### config.mk
export PLATFORM = ihp-sg13g2
export DESIGN_NAME = tl_gnt_rsp_sm_flat
export DESIGN_NICKNAME = d
export VERILOG_FILES = /design/src/rtl/ox_tl_pkg.sv /design/src/rtl/tl_gnt_rsp_sm_if.sv /design/src/rtl/tl_sink_alloc.sv /design/src/rtl/tl_gnt_rsp_sm.sv /design/src/flat_wrapper.sv
export SDC_FILE = /design/constraint.sdc
export NUM_CORES = 1
export LEC_CHECK = 0
export BUFFER_PORTS_ARGS = -buffer_cell sg13g2_buf_2
export CORE_MARGIN = 18
export CORE_UTILIZATION = 52
export CTS_CLUSTER_DIAMETER = 100
export DETAILED_ROUTE_END_ITERATION = 8
export PLACE_DENSITY = 0.9
export SKIP_CTS_REPAIR_TIMING = 1
export SLEW_MARGIN = 25
export SYNTH_ARGS = -nofsm -noshare
export SYNTH_HDL_FRONTEND = slang
export SYNTH_SLANG_ARGS = --single-unit
### constraint.sdc
create_clock -name clk -period 2.48 [get_ports clk]
set_input_delay 0.496 -clock clk [delete_from_list [all_inputs] [get_ports clk]]
set_output_delay 0.496 -clock clk [all_outputs]
set_load 0.02 [all_outputs]
### src/rtl/ox_tl_pkg.sv
// Shared TileLink encodings for the OX manager: grow/cap params, grant FSM states, ID width.
package ox_tl_pkg;

    localparam int TL_ID_W = 26;

    localparam logic [2:0] TL_NTOB = 3'd0;
    localparam logic [2:0] TL_NTOT = 3'd1;
    localparam logic [2:0] TL_BTOT = 3'd2;

    localparam logic [1:0] TL_CAP_TOT = 2'd0;
    localparam logic [1:0] TL_CAP_TOB = 2'd1;

    typedef enum logic [2:0] {
        GR_IDLE    = 3'b001,
        GR_GNT_GEN = 3'b010,
        GR_DONE    = 3'b100
    } gr_state_e;

    // Only NtoB ends in Branch; NtoT, BtoT and reserved encodings all end in Trunk.
    function automatic logic [1:0] grow_to_cap(input logic [2:0] grow);
        return (grow == TL_NTOB) ? TL_CAP_TOB : TL_CAP_TOT;
    endfunction

endpackage

### src/rtl/tl_gnt_rsp_sm_if.sv
// Acquire / Grant / GrantAck signal bundle between OXmgr RX, TL TX and the grant responder.
interface tl_gnt_rsp_sm_if
    import ox_tl_pkg::*;
#(
    parameter int NUM_SINK = 4
);
    logic                 rx2tx_rcv_tlacq;
    logic [TL_ID_W-1:0]   a_source;
    logic [2:0]           a_param;
    logic                 tx2rx_rcv_tlacq_ack;
    logic                 grant_gen_en;
    logic                 grant_gen_done;
    logic [TL_ID_W-1:0]   d_sink;
    logic [TL_ID_W-1:0]   d_source;
    logic [1:0]           d_param;
    logic                 rx2tx_rcv_tlgntack;
    logic [TL_ID_W-1:0]   e_sink;
    logic                 tx2rx_rcv_tlgntack_ack;
    logic                 e_sink_err;
    logic [NUM_SINK-1:0]  sink_busy;
    logic                 sink_full;
    logic                 gnt_tmo_err;

    modport slave (
        input  rx2tx_rcv_tlacq, a_source, a_param, grant_gen_done, rx2tx_rcv_tlgntack, e_sink,
        output tx2rx_rcv_tlacq_ack, grant_gen_en, d_sink, d_source, d_param,
               tx2rx_rcv_tlgntack_ack, e_sink_err, sink_busy, sink_full, gnt_tmo_err
    );

    modport master (
        output rx2tx_rcv_tlacq, a_source, a_param, grant_gen_done, rx2tx_rcv_tlgntack, e_sink,
        input  tx2rx_rcv_tlacq_ack, grant_gen_en, d_sink, d_source, d_param,
               tx2rx_rcv_tlgntack_ack, e_sink_err, sink_busy, sink_full, gnt_tmo_err
    );

endinterface

### src/rtl/tl_sink_alloc.sv
// Sink slot bitmap (reserved / granted) with lowest-free pick and full flag.
// Latency: alloc/grant/free take effect on the next clk; pick and full come from registered state only.
// Backpressure: none internally; o_full is what holds off new Acquires.
module tl_sink_alloc
    import ox_tl_pkg::*;
#(
    parameter  int NUM_SINK = 4,
    localparam int IDX_W    = $clog2(NUM_SINK)
) (
    input  logic                clk,
    input  logic                reset,
    input  logic                i_alloc,
    output logic [IDX_W-1:0]    o_alloc_idx,
    input  logic                i_grant,
    input  logic [IDX_W-1:0]    i_grant_idx,
    input  logic [NUM_SINK-1:0] i_free,
    output logic [NUM_SINK-1:0] o_busy,
    output logic [NUM_SINK-1:0] o_granted,
    output logic                o_full
);
    logic [NUM_SINK-1:0] r_rsv;
    logic [NUM_SINK-1:0] r_gnt;
    logic [NUM_SINK-1:0] w_rsv_nxt;
    logic [NUM_SINK-1:0] w_gnt_nxt;

    assign o_busy    = r_rsv | r_gnt;
    assign o_granted = r_gnt;
    assign o_full    = &o_busy;

    // Walk from the top so the lowest free index is the last one written.
    always_comb begin
        o_alloc_idx = '0;
        for (int i = NUM_SINK - 1; i >= 0; i--) begin
            if (!o_busy[i]) o_alloc_idx = IDX_W'(i);
        end
    end

    always_comb begin
        w_rsv_nxt = r_rsv;
        w_gnt_nxt = r_gnt & ~i_free;
        if (i_alloc) w_rsv_nxt[o_alloc_idx] = 1'b1;
        if (i_grant) begin
            w_rsv_nxt[i_grant_idx] = 1'b0;
            w_gnt_nxt[i_grant_idx] = 1'b1;
        end
    end

    always_ff @(posedge clk) begin
        if (reset) begin
            r_rsv <= '0;
            r_gnt <= '0;
        end else begin
            r_rsv <= w_rsv_nxt;
            r_gnt <= w_gnt_nxt;
        end
    end

endmodule

### src/rtl/tl_gnt_rsp_sm.sv
// Manager-side Acquire -> Grant -> GrantAck responder; optional GrantAck timeout under TL_GNT_TMO_EN.
// Latency: Acquire ack and Grant request 1 clk after accept; GrantAck ack/err 1 clk after the pulse.
// Backpressure: Acquire left unacked (held by RX) while busy in a handshake or all sink slots are in use.
module tl_gnt_rsp_sm
    import ox_tl_pkg::*;
#(
    parameter int                 NUM_SINK  = 4,
    parameter logic [TL_ID_W-1:0] SINK_BASE = '0,
    parameter int                 TMO_CYC   = 4096
) (
    input  logic           clk,
    input  logic           reset,
    tl_gnt_rsp_sm_if.slave bus
);
    localparam int IDX_W = $clog2(NUM_SINK);

    gr_state_e           r_state;
    gr_state_e           w_state_nxt;
    logic                w_accept;
    logic                w_grant;
    logic [IDX_W-1:0]    w_alloc_idx;
    logic [IDX_W-1:0]    r_cur_idx;
    logic [NUM_SINK-1:0] w_busy;
    logic [NUM_SINK-1:0] w_granted;
    logic [NUM_SINK-1:0] w_ack_free;
    logic [NUM_SINK-1:0] w_tmo_hit;
    logic [NUM_SINK-1:0] w_free;
    logic                w_full;
    logic [TL_ID_W-1:0]  w_e_off;
    logic [IDX_W-1:0]    w_e_idx;
    logic                w_match;
    logic                w_miss;

    logic                r_acq_ack;
    logic                r_gnt_en;
    logic [TL_ID_W-1:0]  r_d_sink;
    logic [TL_ID_W-1:0]  r_d_source;
    logic [1:0]          r_d_param;
    logic                r_gntack_ack;
    logic                r_esink_err;

    tl_sink_alloc #(
        .NUM_SINK (NUM_SINK)
    ) u_alloc (
        .clk         (clk),
        .reset       (reset),
        .i_alloc     (w_accept),
        .o_alloc_idx (w_alloc_idx),
        .i_grant     (w_grant),
        .i_grant_idx (r_cur_idx),
        .i_free      (w_free),
        .o_busy      (w_busy),
        .o_granted   (w_granted),
        .o_full      (w_full)
    );

    always_comb begin
        w_state_nxt = r_state;
        w_accept    = 1'b0;
        w_grant     = 1'b0;
        unique case (r_state)
            GR_IDLE: begin
                if (bus.rx2tx_rcv_tlacq && !w_full) begin
                    w_accept    = 1'b1;
                    w_state_nxt = GR_GNT_GEN;
                end
            end
            GR_GNT_GEN: begin
                if (bus.grant_gen_done) begin
                    w_grant     = 1'b1;
                    w_state_nxt = GR_DONE;
                end
            end
            GR_DONE:  w_state_nxt = GR_IDLE;
            default:  w_state_nxt = GR_IDLE;
        endcase
    end

    always_ff @(posedge clk) begin
        if (reset) r_state <= GR_IDLE;
        else       r_state <= w_state_nxt;
    end

    // Unsigned wrap makes IDs below SINK_BASE land far out of range.
    assign w_e_off    = bus.e_sink - SINK_BASE;
    assign w_e_idx    = w_e_off[IDX_W-1:0];
    assign w_match    = bus.rx2tx_rcv_tlgntack && (w_e_off < TL_ID_W'(NUM_SINK)) && w_granted[w_e_idx];
    assign w_miss     = bus.rx2tx_rcv_tlgntack && !w_match;
    assign w_ack_free = w_match ? (NUM_SINK'(1) << w_e_idx) : '0;

`ifdef TL_GNT_TMO_EN
    localparam int CNT_W = $clog2(TMO_CYC + 1);

    logic [CNT_W-1:0] r_tmo_cnt [NUM_SINK];
    logic             r_tmo_err;

    // A GrantAck landing on the expiry cycle takes priority over the timeout.
    always_comb begin
        w_tmo_hit = '0;
        for (int i = 0; i < NUM_SINK; i++) begin
            w_tmo_hit[i] = w_granted[i] && !w_ack_free[i] && (r_tmo_cnt[i] == CNT_W'(TMO_CYC - 1));
        end
    end

    always_ff @(posedge clk) begin
        for (int i = 0; i < NUM_SINK; i++) begin
            if (reset)                                          r_tmo_cnt[i] <= '0;
            else if (w_grant && (r_cur_idx == IDX_W'(i)))       r_tmo_cnt[i] <= '0;
            else if (w_granted[i])                              r_tmo_cnt[i] <= r_tmo_cnt[i] + 1'b1;
        end
    end

    always_ff @(posedge clk) begin
        if (reset) r_tmo_err <= 1'b0;
        else       r_tmo_err <= |w_tmo_hit;
    end

    assign bus.gnt_tmo_err = r_tmo_err;
`else
    assign w_tmo_hit       = '0;
    assign bus.gnt_tmo_err = 1'b0;
`endif

    assign w_free = w_ack_free | w_tmo_hit;

    always_ff @(posedge clk) begin
        if (reset) begin
            r_acq_ack    <= 1'b0;
            r_gnt_en     <= 1'b0;
            r_d_sink     <= '0;
            r_d_source   <= '0;
            r_d_param    <= '0;
            r_cur_idx    <= '0;
            r_gntack_ack <= 1'b0;
            r_esink_err  <= 1'b0;
        end else begin
            r_acq_ack    <= w_accept;
            r_gntack_ack <= w_match;
            r_esink_err  <= w_miss;
            if (w_accept) begin
                r_gnt_en   <= 1'b1;
                r_d_sink   <= SINK_BASE + TL_ID_W'(w_alloc_idx);
                r_d_source <= bus.a_source;
                r_d_param  <= grow_to_cap(bus.a_param);
                r_cur_idx  <= w_alloc_idx;
            end else if (w_grant) begin
                r_gnt_en   <= 1'b0;
            end
        end
    end

    assign bus.tx2rx_rcv_tlacq_ack    = r_acq_ack;
    assign bus.grant_gen_en           = r_gnt_en;
    assign bus.d_sink                 = r_d_sink;
    assign bus.d_source               = r_d_source;
    assign bus.d_param                = r_d_param;
    assign bus.tx2rx_rcv_tlgntack_ack = r_gntack_ack;
    assign bus.e_sink_err             = r_esink_err;
    assign bus.sink_busy              = w_busy;
    assign bus.sink_full              = w_full;

endmodule

### src/flat_wrapper.sv
// flat-port wrapper written by rule: the top's interface ports become plain ports
module tl_gnt_rsp_sm_flat import ox_tl_pkg::*;
#(
    parameter int                 NUM_SINK  = 4,
    parameter logic [TL_ID_W-1:0] SINK_BASE = '0,
    parameter int                 TMO_CYC   = 4096
)
  (clk, reset, bus_rx2tx_rcv_tlacq, bus_a_source, bus_a_param, bus_grant_gen_done, bus_rx2tx_rcv_tlgntack, bus_e_sink, bus_tx2rx_rcv_tlacq_ack, bus_grant_gen_en, bus_d_sink, bus_d_source, bus_d_param, bus_tx2rx_rcv_tlgntack_ack, bus_e_sink_err, bus_sink_busy, bus_sink_full, bus_gnt_tmo_err);
  tl_gnt_rsp_sm_if #(.NUM_SINK(NUM_SINK)) bus_i ();
  input  logic clk;
  input  logic reset;
  input wire logic [$bits(bus_i.rx2tx_rcv_tlacq)-1:0] bus_rx2tx_rcv_tlacq;
  input wire logic [$bits(bus_i.a_source)-1:0] bus_a_source;
  input wire logic [$bits(bus_i.a_param)-1:0] bus_a_param;
  input wire logic [$bits(bus_i.grant_gen_done)-1:0] bus_grant_gen_done;
  input wire logic [$bits(bus_i.rx2tx_rcv_tlgntack)-1:0] bus_rx2tx_rcv_tlgntack;
  input wire logic [$bits(bus_i.e_sink)-1:0] bus_e_sink;
  output wire logic [$bits(bus_i.tx2rx_rcv_tlacq_ack)-1:0] bus_tx2rx_rcv_tlacq_ack;
  output wire logic [$bits(bus_i.grant_gen_en)-1:0] bus_grant_gen_en;
  output wire logic [$bits(bus_i.d_sink)-1:0] bus_d_sink;
  output wire logic [$bits(bus_i.d_source)-1:0] bus_d_source;
  output wire logic [$bits(bus_i.d_param)-1:0] bus_d_param;
  output wire logic [$bits(bus_i.tx2rx_rcv_tlgntack_ack)-1:0] bus_tx2rx_rcv_tlgntack_ack;
  output wire logic [$bits(bus_i.e_sink_err)-1:0] bus_e_sink_err;
  output wire logic [$bits(bus_i.sink_busy)-1:0] bus_sink_busy;
  output wire logic [$bits(bus_i.sink_full)-1:0] bus_sink_full;
  output wire logic [$bits(bus_i.gnt_tmo_err)-1:0] bus_gnt_tmo_err;
  assign bus_i.rx2tx_rcv_tlacq = bus_rx2tx_rcv_tlacq;
  assign bus_i.a_source = bus_a_source;
  assign bus_i.a_param = bus_a_param;
  assign bus_i.grant_gen_done = bus_grant_gen_done;
  assign bus_i.rx2tx_rcv_tlgntack = bus_rx2tx_rcv_tlgntack;
  assign bus_i.e_sink = bus_e_sink;
  assign bus_tx2rx_rcv_tlacq_ack = bus_i.tx2rx_rcv_tlacq_ack;
  assign bus_grant_gen_en = bus_i.grant_gen_en;
  assign bus_d_sink = bus_i.d_sink;
  assign bus_d_source = bus_i.d_source;
  assign bus_d_param = bus_i.d_param;
  assign bus_tx2rx_rcv_tlgntack_ack = bus_i.tx2rx_rcv_tlgntack_ack;
  assign bus_e_sink_err = bus_i.e_sink_err;
  assign bus_sink_busy = bus_i.sink_busy;
  assign bus_sink_full = bus_i.sink_full;
  assign bus_gnt_tmo_err = bus_i.gnt_tmo_err;
  tl_gnt_rsp_sm #(.NUM_SINK(NUM_SINK), .SINK_BASE(SINK_BASE), .TMO_CYC(TMO_CYC)) u_core (.clk(clk), .reset(reset), .bus(bus_i));
endmodule
After elaboration in Yosys (flattened, before gate mapping). Index checks and enable logic that the tools add are counted.

Eq/ne operators: 4. Reductions and logical operators: 12. Order comparisons: 6. Muxes and demuxes: 24. Shifts and indexed selects: 1. Bitwise gates (word level): 7.

Operators with widths (number): $lt A26 B3 Y1 const B (1); $mux W4 (4); $or A4 B4 Y4 (3); $mux W1 (10); $lt A2 B3 Y1 const B (3); $and A4 B4 Y4 (2); $mux W2 (4); $not A4 Y4 (2); $logic_and A1 B1 Y1 (6); $mux W3 (2); $pmux W3 S2 (1); $demux W1 S2 (2); $ge A2 B1 Y1 const B (2); $reduce_and A4 Y1 (1); $shl A1 B2 Y4 const A (1); $eq A3 B1 Y1 const B (1); $eq A3 B2 Y1 const B (1); $logic_not A3 Y1 (1); $bmux W1 S2 (1); $logic_not A1 Y1 (2); $ne A2 B1 Y1 const B (1); $ne A2 B2 Y1 const B (1); $reduce_and A2 Y1 (1); $reduce_bool A2 Y1 (1).

Bits of input ports: 60. Register bits after elaboration: 45. Output and inout port bits: 64.

Depth between registers and ports, before layout. Gate-level depths: netlist of run 1.

Word-level depth: 13. Depth in mapped cells: 8. Mapped depth without buffers: 6.

Hierarchy. Synthesis of run 1 repeated with hierarchy kept, for this count alone.

Cells, all modules: 246. Area, all modules: 3989.8 um2.

By module, submodules not included: tl_gnt_rsp_sm (instances 1, cells an instance 200, area an instance 3231.4 um2); tl_sink_alloc (instances 1, cells an instance 46, area an instance 758.4 um2).

Least setup slack after synthesis of run 1. OpenSTA, ideal clock, no wires.

Path kind: register to output. Start: reg u_core.u_alloc.r_gnt[3], in the netlist u_core.u_alloc.o_granted[3]. End: out bus_sink_full. Data required time: 1.984 ns. Setup slack: 1.253 ns. Cell stages (with the launch flop): 6. Arrival time: 0.731 ns. Cell sequence: dfrbpq_1 -> or2_1 -> nand4_1 -> buf_8 -> inv_8 -> buf_8.

Longest elaborated chain between the ends: 2.

RTL lines: start: declaration (RTL line tl_sink_alloc.sv:22) `logic [NUM_SINK-1:0] r_gnt;`; start signal: assignment (RTL line tl_sink_alloc.sv:54) `r_gnt <= w_gnt_nxt;`; $or A4 B4 Y4 (RTL line tl_sink_alloc.sv:26) `assign o_busy = r_rsv | r_gnt;`; named net bus_sink_busy[3] (RTL line flat_wrapper.sv:25) `output wire logic [$bits(bus_i.sink_busy)-1:0] bus_sink_busy;`; $reduce_and A4 Y1 (RTL line tl_sink_alloc.sv:28) `assign o_full = &o_busy;`; end: declaration (RTL line flat_wrapper.sv:26) `output wire logic [$bits(bus_i.sink_full)-1:0] bus_sink_full;`.

The timed path passes the listed nets, and every way through them passes these cells.

Worst setup path in the final report of run 1.
Start: reg u_core.u_alloc.r_gnt[0], in the netlist u_core.u_alloc.o_granted[0]. End: out bus_sink_full.

Longest elaborated chain between the ends: 2.

RTL lines (RTL line): $or A4 B4 Y4 (tl_sink_alloc.sv:26); $reduce_and A4 Y1 (tl_sink_alloc.sv:28).

Every way passes these cells.

==> run metrics, run 1 <==
sink count of the clock tree=44; Iteration-0 DRC Markers=between 150 and 200; Die Footprint=16,000 um2; required time at the endpoint of the critical path=1.98 ns; type of the worst setup path=flip-flop to primary output; Vert. Die Dim=126 um; Worst VDD drop=2.14 mV; number of distinct library cells after synthesis=31; vias in the first global route=2,309; average size of a mapped cell=16.4 um2; status=finished, final reports clean; core area=7800 um2; number of register bits inferred by synthesis=44; Pwr per Cell Area=274 nW/um2; max-fanout violation count=0; largest family of logic cells by synthesized area=simple AND/OR/NAND/NOR gates; parity-gate share of the synthesized area counting xor and xnor cells=0%; summed instance area of the synthesized netlist=4250 um2; number of well taps=0; DRC viols=0; number of cells produced by synthesis=259; worst-case headroom to the max-slew limit=85.7%; final worst path period need=1.77 ns; post-synthesis share of cell area spent on and, or, nand and nor gates=17.9%; TNS Setup=0 ns; most common cell after layout, fill and taps aside=buf_2; GR Util All Layers=9.02%; number of top-level design ports=124; Total Nets Final=474; TritonCTS clock tree=built; Yosys Warn Count=1; count of buffers from port buffering=97; max-slew violation count=0; critical-path cell list=nor2_2 > inv_2 > nand4_1 > buf_1 > inv_8 > buf_2; slowest cell on the critical path=buf_1; post-DR vias/cell=5.40; routed length per placed instance=24.6 um; Worst-Margin Slew=0.358 ns; Static Leak=179 nW; crit path launch type=flip-flop; Clock Tree Root=buf_4; largest net degree at the start of global routing=9; Via Count=2,247; CTS buffer count=9; number of optimization iterations in the first detailed-route pass=4; Final Hold Violating Endpoints=0; max-cap check violation count=0; buffers from clock root to sink, at most=2; Worst-Skew Late Latency=0.23 ns; Max Clock Freq=566 MHz; kind of end point of the critical path=primary output; peak per-stage delay on the critical path=~0.26 ns; Detail Placement HPWL=8600 um; global-route wire length before repair=~16,000 um; die outline width=about 130 um; Final GP Congestion=0.557; fraction of the cycle the final worst path needs=71.2%; # setup viols final=0; multiplexer area fraction after synthesis=0.896%; post-route ant nets=0; Util after Layout=69.8%; initial core utilization=54.5%; Max FO, Critical Path=8; number of diodes=0; unrepaired setup endpoints after global routing=no; H-Tree Level Count=3; clock skew after layout=0.00421 ns; data arrival time of the worst path=around 1.3 ns; most used cells in the layout excluding fill and tap cells=97 x buf_2, 44 x dfrbpq_1, 44 x tiehi, 36 x a21oi_1, 33 x o21ai_1; WL final=approximately 10,000 um; proportion of layout cells with a drive suffix above 1=between 20 and 30%; floorplan row count=23; post-synthesis compound-gate area fraction=16.4%; Synth-to-Final Area Change=28.2%; clock-pin slew on the worst setup and hold paths=0.04 ns; aggregate global routing overflow=0; antenna violations before repair=0; Hold WC Path Type=flip-flop to flip-flop; post-synthesis sequential area ratio=between 50 and 60%
power by group:
group	internal [mW]	switching, mW	total (mW)
clock	0.138	0.153	0.291
combinational	0.0704	0.115	0.185
sequential	1.00	0.0139	1.02
total	1.21	0.282	1.49
cells by family (layout without fill, tap and decap cells):
group	Yosys count	in the layout
AND/OR/NAND/NOR	80	80
multiplexers	1	1
AO/OA/AOI/OAI	74	74
buffers and inverters	58	147
flip-flops	44	44
other	2	70
cell type report:
cell class / count / area [um2]
Clock inverter: 4 / 21.8
Multi-Input combinational cell: 155 / 1500
Inverter: 15 / 98.0
Tie cell: 70 / 508
Timing Repair Buffer: 119 / 1040
Fill cell: 360 / 2350
Clock buffer: 9 / 131
Sequential cell: 44 / 2160
stage by stage:
stage	setup WS, ns	area (um2)	hold slack (ns)	std cells	power [mW]
after floorplan	1.25	4740	0.267	327	1.15
after global placement	0.911	5300	0.281	403	1.20
after detailed placement	0.787	5300	0.283	403	1.21
after CTS	0.711	5450	0.296	416	1.50
after global routing	0.580	5450	0.309	416	1.55
final	0.714	5450	0.295	416	1.49
per-layer routing:
metal   GRT usage (%)  vias up  part of all wire [%]  routed length, um
Metal1              -     1163                     -                  -
Metal4          0.510        0                   4.3                440
Metal5              0        -                     0                  0
Metal3           11.6       79                    37               3740
Metal2           26.0     1005                    59               6040
registers in the layout, indices dropped and copies added (netlist names):
name and cells:
u_core.r_cur_idx 2, u_core.u_alloc.r_rsv 4, u_core.bus.e_sink_err 1, u_core.bus.d_source 26, u_core.u_alloc.o_granted 4, u_core.bus.d_param 1
u_core.bus.tx2rx_rcv_tlacq_ack 1, u_core.r_state 3, u_core.bus.tx2rx_rcv_tlgntack_ack 1, u_core.bus.grant_gen_en 1
path summary, 6_finish.rpt:
kind / end / slack [ns] / start / depth (start not counted)
hold reg to reg: u_core.u_alloc.r_rsv[2] / 0.30 / u_core.u_alloc.r_rsv[2] / 2
setup / recovery: bus_sink_full / 0.71 / u_core.u_alloc.o_granted[0] / 6
setup reg to reg: u_core.bus.d_source[15] / 0.84 / u_core.u_alloc.o_granted[0] / 9
hold / removal: u_core.u_alloc.r_rsv[2] / 0.30 / u_core.u_alloc.r_rsv[2] / 2
synth_stat cells:
master    instances  area, um2
nand2b_2          1       14.5
and4_1            1       14.5
buf_4             1       14.5
or2_1             3       27.2
nor2_2            2       21.8
tiehi             1       7.26
dfrbpq_1         44       2160
nor4_1            8       87.1
buf_1            30        218
nand2b_1          2       18.1
a21oi_2           2       29.0
mux4_1            1       38.1
inv_8             1       18.1
nand2_1           4       29.0
nor3_2            1       16.3
inv_2             2       14.5
a221oi_1          3       43.5
buf_8            10        236
nor2b_1           2       18.1
nand4_1           5       54.4
and3_1            1       12.7
nand3_1          32        290
nand3b_1          1       12.7
inv_1            12       65.3
buf_2             2       18.1
tielo             1       7.26
nor2_1            6       43.5
nor3_1           10       90.7
o21ai_1          33        299
and2_1            1       9.07
a21oi_1          36        327
worst max-delay path: cells and delay by family (launching register included):
kind / cells / cell delay [ns]
buf+inv: 4 / 0.50
flops: 1 / 0.23
simple gates: 2 / 0.32
Note: power is estimated with default switching activity, not from simulation.
==> run 2, diff against run 1 <==
CORE_UTILIZATION = 48   (was 52)
PLACE_DENSITY = 0.84   (was 0.9)
clock period = 1.7 ns   (was 2.48 ns; I/O delays follow)
==> run 2 against run 1 <==
Register-to-register slack got worse by 0.49 ns; global-route usage fell by 0.98 points; final cell count grew 1.4%; clock-buffer cell count unchanged; sequential power rose by 45%; worst hold slack got worse by 0.023 ns; utilization is 5.1 points lower; critical path type unchanged; critical endpoint unchanged; highest routed layer unchanged.
==> run metrics, run 2 (synthesized netlist as in run 1, its figures left out) <==
status=finished, final reports clean (unchanged); fraction of the cycle the final worst path needs=between 80% and 90%; TNS Setup=0 ns (unchanged); final worst path period need=about 1.4 ns; proportion of layout cells with a drive suffix above 1=27.7% (was 27.6%); Vert. Die Dim=130 um (was 126 um); aggregate global routing overflow=0 (unchanged); H-Tree Level Count=3 (unchanged); Max Clock Freq=slightly below 700 MHz; most used cells in the layout excluding fill and tap cells=99 x buf_2, 44 x dfrbpq_1, 44 x tiehi, 36 x a21oi_1, 33 x o21ai_1 (was 97 x buf_2, 44 x dfrbpq_1, 44 x tiehi, 36 x a21oi_1, 33 x o21ai_1); most common cell after layout, fill and taps aside=buf_2 (unchanged); Max FO, Critical Path=8 (unchanged); die outline width=130 um (was 126 um); critical path buffer and inverter count=3 (was 4); floorplan row count=24 (was 23); post-route ant nets=0 (unchanged); crit path launch type=flip-flop (unchanged); GR Util All Layers=8.04% (was 9.02%); type of the worst setup path=flip-flop to primary output (unchanged); worst slack, placed=0.361 ns (was 0.787 ns); number of diodes=0 (unchanged); max-cap check violation count=0 (unchanged); WL final=10,100 um (was 10,200 um); worst-case headroom to the max-slew limit=86.3% (was 85.7%); Worst VDD drop=2.85 mV (was 2.14 mV); CTS buffer count=9 (unchanged); max-fanout violation count=0 (unchanged); Util after Layout=64.7% (was 69.8%); Static Leak=211 nW (was 179 nW); initial core utilization=50.1% (was 54.5%); data arrival time of the worst path=1.10 ns (was 1.27 ns); unrepaired setup endpoints after global routing=no (unchanged); critical-path cell list=nor2_2 > inv_2 > nand4_1 > inv_8 > buf_2 (was nor2_2 > inv_2 > nand4_1 > buf_1 > inv_8 > buf_2); flip-flop count of the largest register after layout=26 (unchanged); clock skew after layout=0.00462 ns (was 0.00421 ns); buffers from clock root to sink, at most=2 (unchanged); Via Count=2,236 (was 2,247); Clock Tree Root=buf_4 (unchanged); routed length per placed instance=23.9 um (was 24.6 um); sink count of the clock tree=44 (unchanged); DRC viols=0 (unchanged); total instance count after detailed placement=409 (was 403); Iteration-0 DRC Markers=201 (was 179); largest net degree at the start of global routing=9 (unchanged); post-DR vias/cell=5.30 (was 5.40); Worst-Margin Slew=0.344 ns (was 0.358 ns); Final GP Congestion=0.540 (was 0.557); max-slew violation count=0 (unchanged); peak per-stage delay on the critical path=0.32 ns (was 0.26 ns); final cell count without fillers=422 (was 416); core area=8490 um2 (was 7800 um2); clock-pin slew on the worst setup and hold paths=0.05 ns (was 0.04 ns); crit path setup slack, layout=0.257 ns (was 0.714 ns); Detail Placement HPWL=8500 um (was 8600 um); sum of internal, switching and leakage power=2.18 mW (was 1.49 mW); Final Hold Violating Endpoints=0 (unchanged); Die Footprint=16,900 um2 (was 16,000 um2); required time at the endpoint of the critical path=1.36 ns (was 1.98 ns); Worst-Skew Late Latency=0.23 ns (about the same); Synth-to-Final Area Change=29.3% (was 28.2%); TritonCTS clock tree=built (unchanged); kind of end point of the critical path=primary output (unchanged); number of top-level design ports=124 (unchanged); # setup viols final=0 (unchanged); vias in the first global route=2,274 (was 2,309); number of optimization iterations in the first detailed-route pass=4 (unchanged); post-detailed-placement cell area=5350 um2 (was 5300 um2); Hold WC Path Type=input pin to flip-flop (was flip-flop to flip-flop); Total Nets Final=480 (was 474); smallest hold slack=0.272 ns (was 0.295 ns); count of buffers from port buffering=97 (unchanged); number of well taps=0 (unchanged); Pwr per Cell Area=397 nW/um2 (was 274 nW/um2); slowest cell on the critical path=nand4_1 (was buf_1); family with the most delay on the worst path=simple AND/OR/NAND/NOR gates (was buffers and inverters); antenna violations before repair=0 (unchanged); post-route cell area=5500 um2 (was 5450 um2); global-route wire length before repair=15,200 um (was 15,600 um)
==> run 2: cell types whose count changed in the layout (fill, tap and decap cells not counted) <==
cell	change
buf_2	+2
buf_1	+4
==> run 2: area by class of cell <==
class	count	area, um2
tie cells	70	508
clock buffers	9	131
fillers	449	2990
multi-input cells	155	1500
inverters	15	98.0
repair buffers	125	1090
flip-flops and latches	44	2160
clock inverters	4	21.8
==> run 2: final timing paths <==
path                               start                      end  slack [ns]  cells past startpoint
max          u_core.u_alloc.o_granted[0]            bus_sink_full        0.26                      5
min               bus_rx2tx_rcv_tlgntack    u_core.bus.e_sink_err        0.27                      3
min reg2reg      u_core.u_alloc.r_rsv[2]  u_core.u_alloc.r_rsv[2]        0.30                      2
max reg2reg  u_core.u_alloc.o_granted[0]  u_core.bus.d_source[15]        0.35                      7
==> run 2: layer usage <==
metal	vias to the layer above	global-route usage, %	wire length (um)
Metal1	1180	-	-
Metal2	1003	22.7	5700
Metal3	53	11.0	3940
Metal4	0	0	425
Metal5	-	0	0
==> run 2: report_power, final <==
| part | switching, mW | internal, mW |
|---|---|---|
| combinational | 0.165 | 0.105 |
| clock | 0.228 | 0.202 |
| sequential | 0.0206 | 1.46 |
| total | 0.414 | 1.77 |
==> run 2: worst register-to-register path: stages (launching register included) <==
cell	delay, ns
dfrbpq_1	0.23
nor2_2	0.07
inv_2	0.06
nand4_1	0.32
buf_1	0.22
buf_1	0.17
nand3_1	0.08
a21oi_1	0.07
==> run 3, diff against run 2 <==
clock period = 1.35 ns   (was 1.7 ns; I/O delays follow)
==> run 3 against run 2 <==
Combinational power up 29%; power up 26%; first-iteration DRC count fell by 44%; utilization is 0.49 points higher; register-to-register slack worse by 0.22 ns; critical path depth increased by 1; critical endpoint unchanged.
==> run metrics, run 3 (synthesized netlist as in run 1, its figures left out) <==
data arrival time of the worst path=0.97 ns (was 1.10 ns); reg-to-reg endpoint=u_core.bus.d_source[18] (was u_core.bus.d_source[15]); Via Count=2,244 (was 2,236); most used cells in the layout excluding fill and tap cells=105 x buf_2, 44 x dfrbpq_1, 44 x tiehi, 36 x a21oi_1, 33 x o21ai_1 (was 99 x buf_2, 44 x dfrbpq_1, 44 x tiehi, 36 x a21oi_1, 33 x o21ai_1); unrepaired setup endpoints after global routing=no (unchanged); Final GP Congestion=0.539 (was 0.540); Worst VDD drop=3.97 mV (was 2.85 mV); flip-flop count of the largest register after layout=26 (unchanged); FF-to-FF setup slack=0.13 ns (was 0.35 ns); fill cell count=444 (was 449); final worst path period need=1.24 ns; status=finished, final reports clean (unchanged); Max FO, Critical Path=8 (unchanged); required time at the endpoint of the critical path=1.08 ns (was 1.36 ns); Max Clock Freq=804 MHz; buffers from clock root to sink, at most=2 (unchanged); hold-critical path depth=3 (unchanged); H-Tree Level Count=3 (unchanged); most common cell after layout, fill and taps aside=buf_2 (unchanged); post-detailed-placement cell area=5380 um2 (was 5350 um2); Util after Layout=65.2% (was 64.7%); global-route wire length before repair=15,300 um (was 15,200 um); Total Nets Final=482 (was 480); die outline width=130 um (unchanged); clock-pin slew on the worst setup and hold paths=0.04 ns (was 0.05 ns); TNS Setup=0 ns (unchanged); crit path launch type=flip-flop (unchanged); CTS buffer count=9 (unchanged); Hold WC Path Type=input pin to flip-flop (unchanged); Die Footprint=16,900 um2 (unchanged); worst min-delay path endpoint=u_core.bus.e_sink_err (unchanged); DRC viols=0 (unchanged); area used by multi-input combinational logic=1500 um2 (unchanged); TritonCTS clock tree=built (unchanged); launch instance of the worst min-delay path=bus_rx2tx_rcv_tlgntack (unchanged); Worst-Skew Late Latency=0.22 ns (was 0.23 ns); post-route ant nets=0 (unchanged); Static Leak=213 nW (was 211 nW); core area=8490 um2 (unchanged); Pwr per Cell Area=496 nW/um2 (was 397 nW/um2); # setup viols final=0 (unchanged); aggregate global routing overflow=0 (unchanged); kind of end point of the critical path=primary output (unchanged); max-fanout violation count=0 (unchanged); worst-case headroom to the max-slew limit=85.2% (was 86.3%); routed length per placed instance=23.4 um (was 23.9 um); floorplan row count=24 (unchanged); cell count of the worst reg-to-reg path=8 (was 7); sink count of the clock tree=44 (unchanged); Final Hold Violating Endpoints=0 (unchanged); fraction of the cycle the final worst path needs=92.1%; register cell area after layout=2160 um2 (unchanged); count of buffers from port buffering=97 (unchanged); vias in the first global route=2,351 (was 2,274); max-cap check violation count=0 (unchanged); number of well taps=0 (unchanged); type of the worst setup path=flip-flop to primary output (unchanged); Worst-Margin Slew=0.371 ns (was 0.344 ns); Vert. Die Dim=130 um (unchanged); largest net degree at the start of global routing=9 (unchanged); antenna violations before repair=0 (unchanged); WL final=9940 um (was 10,100 um); Detail Placement HPWL=8570 um (was 8500 um); Synth-to-Final Area Change=30.3% (was 29.3%); Iteration-0 DRC Markers=112 (was 201); post-route cell area=5540 um2 (was 5500 um2); max-slew violation count=0 (unchanged); number of top-level design ports=124 (unchanged); GR Util All Layers=8.11% (was 8.04%); clock skew after layout=0.00573 ns (was 0.00462 ns); initial core utilization=50.1% (unchanged); worst reg2reg path startpoint=u_core.u_alloc.o_granted[1] (was u_core.u_alloc.o_granted[0]); proportion of layout cells with a drive suffix above 1=29.2% (was 27.7%); post-DR vias/cell=5.29 (was 5.30); Clock Tree Root=buf_4 (unchanged); number of diodes=0 (unchanged); number of optimization iterations in the first detailed-route pass=4 (unchanged)
run 3: changes by cell type in the layout (fill, tap and decap cells not counted):
cell / previous run / this run
buf_8: 0 / 1
buf_2: 99 / 105
buf_1: 26 / 21
run 3: per-layer routing:
metal	track usage (%)	vias to the layer above	part of all wire, %	wire, um
Metal5	0	-	0	0
Metal3	11.9	76	40	4000
Metal2	21.4	990	56	5560
Metal4	0.525	0	3.9	389
Metal1	-	1178	-	-
run 3: how the worst max path moves through the flow:
stage                                      startpoint                      end  cells after the start
after floorplan           u_core.u_alloc.o_granted[3]            bus_sink_full                      5
after global placement    u_core.u_alloc.o_granted[1]   u_core.bus.d_source[8]                      8
after detailed placement  u_core.u_alloc.o_granted[1]   u_core.bus.d_source[6]                      8
after CTS                 u_core.u_alloc.o_granted[1]   u_core.bus.d_source[6]                      8
after global routing      u_core.u_alloc.o_granted[2]  u_core.bus.d_source[18]                      8
final                     u_core.u_alloc.o_granted[0]            bus_sink_full                      6
run 3: stage by stage:
step / worst slack [ns] / power [mW] / hold WS [ns] / std cells
2_1_floorplan: 0.349 / 2.11 / 0.267 / 327
3_3_place_gp: 0.139 / 2.22 / 0.278 / 411
3_5_place_dp: 0.0885 / 2.23 / 0.281 / 411
4_1_cts: 0.0742 / 2.76 / 0.205 / 424
5_1_grt: 0.00329 / 2.86 / 0.192 / 424
6_report: 0.106 / 2.75 / 0.213 / 424
run 3: worst max-delay path, stage by stage (launching register included):
cell and delay, ns:
dfrbpq_1 0.22, nor2_2 0.07, inv_2 0.06, nand4_1 0.14
buf_2 0.13, inv_8 0.04, buf_2 0.10
run 3: power by group:
part	switching, mW	internal [mW]	total, mW
clock network	0.282	0.254	0.536
logic	0.211	0.137	0.347
registers	0.0248	1.84	1.87
total	0.517	2.23	2.75
run 3: layout make-up:
| class | count | area share (%) |
|---|---|---|
| clock inverters | 4 | 0.393 |
| repair buffers | 127 | 20.4 |
| flip-flops and latches | 44 | 38.9 |
| inverters | 15 | 1.77 |
| clock buffers | 9 | 2.36 |
| multi-input cells | 155 | 27.0 |
| tie cells | 70 | 9.17 |
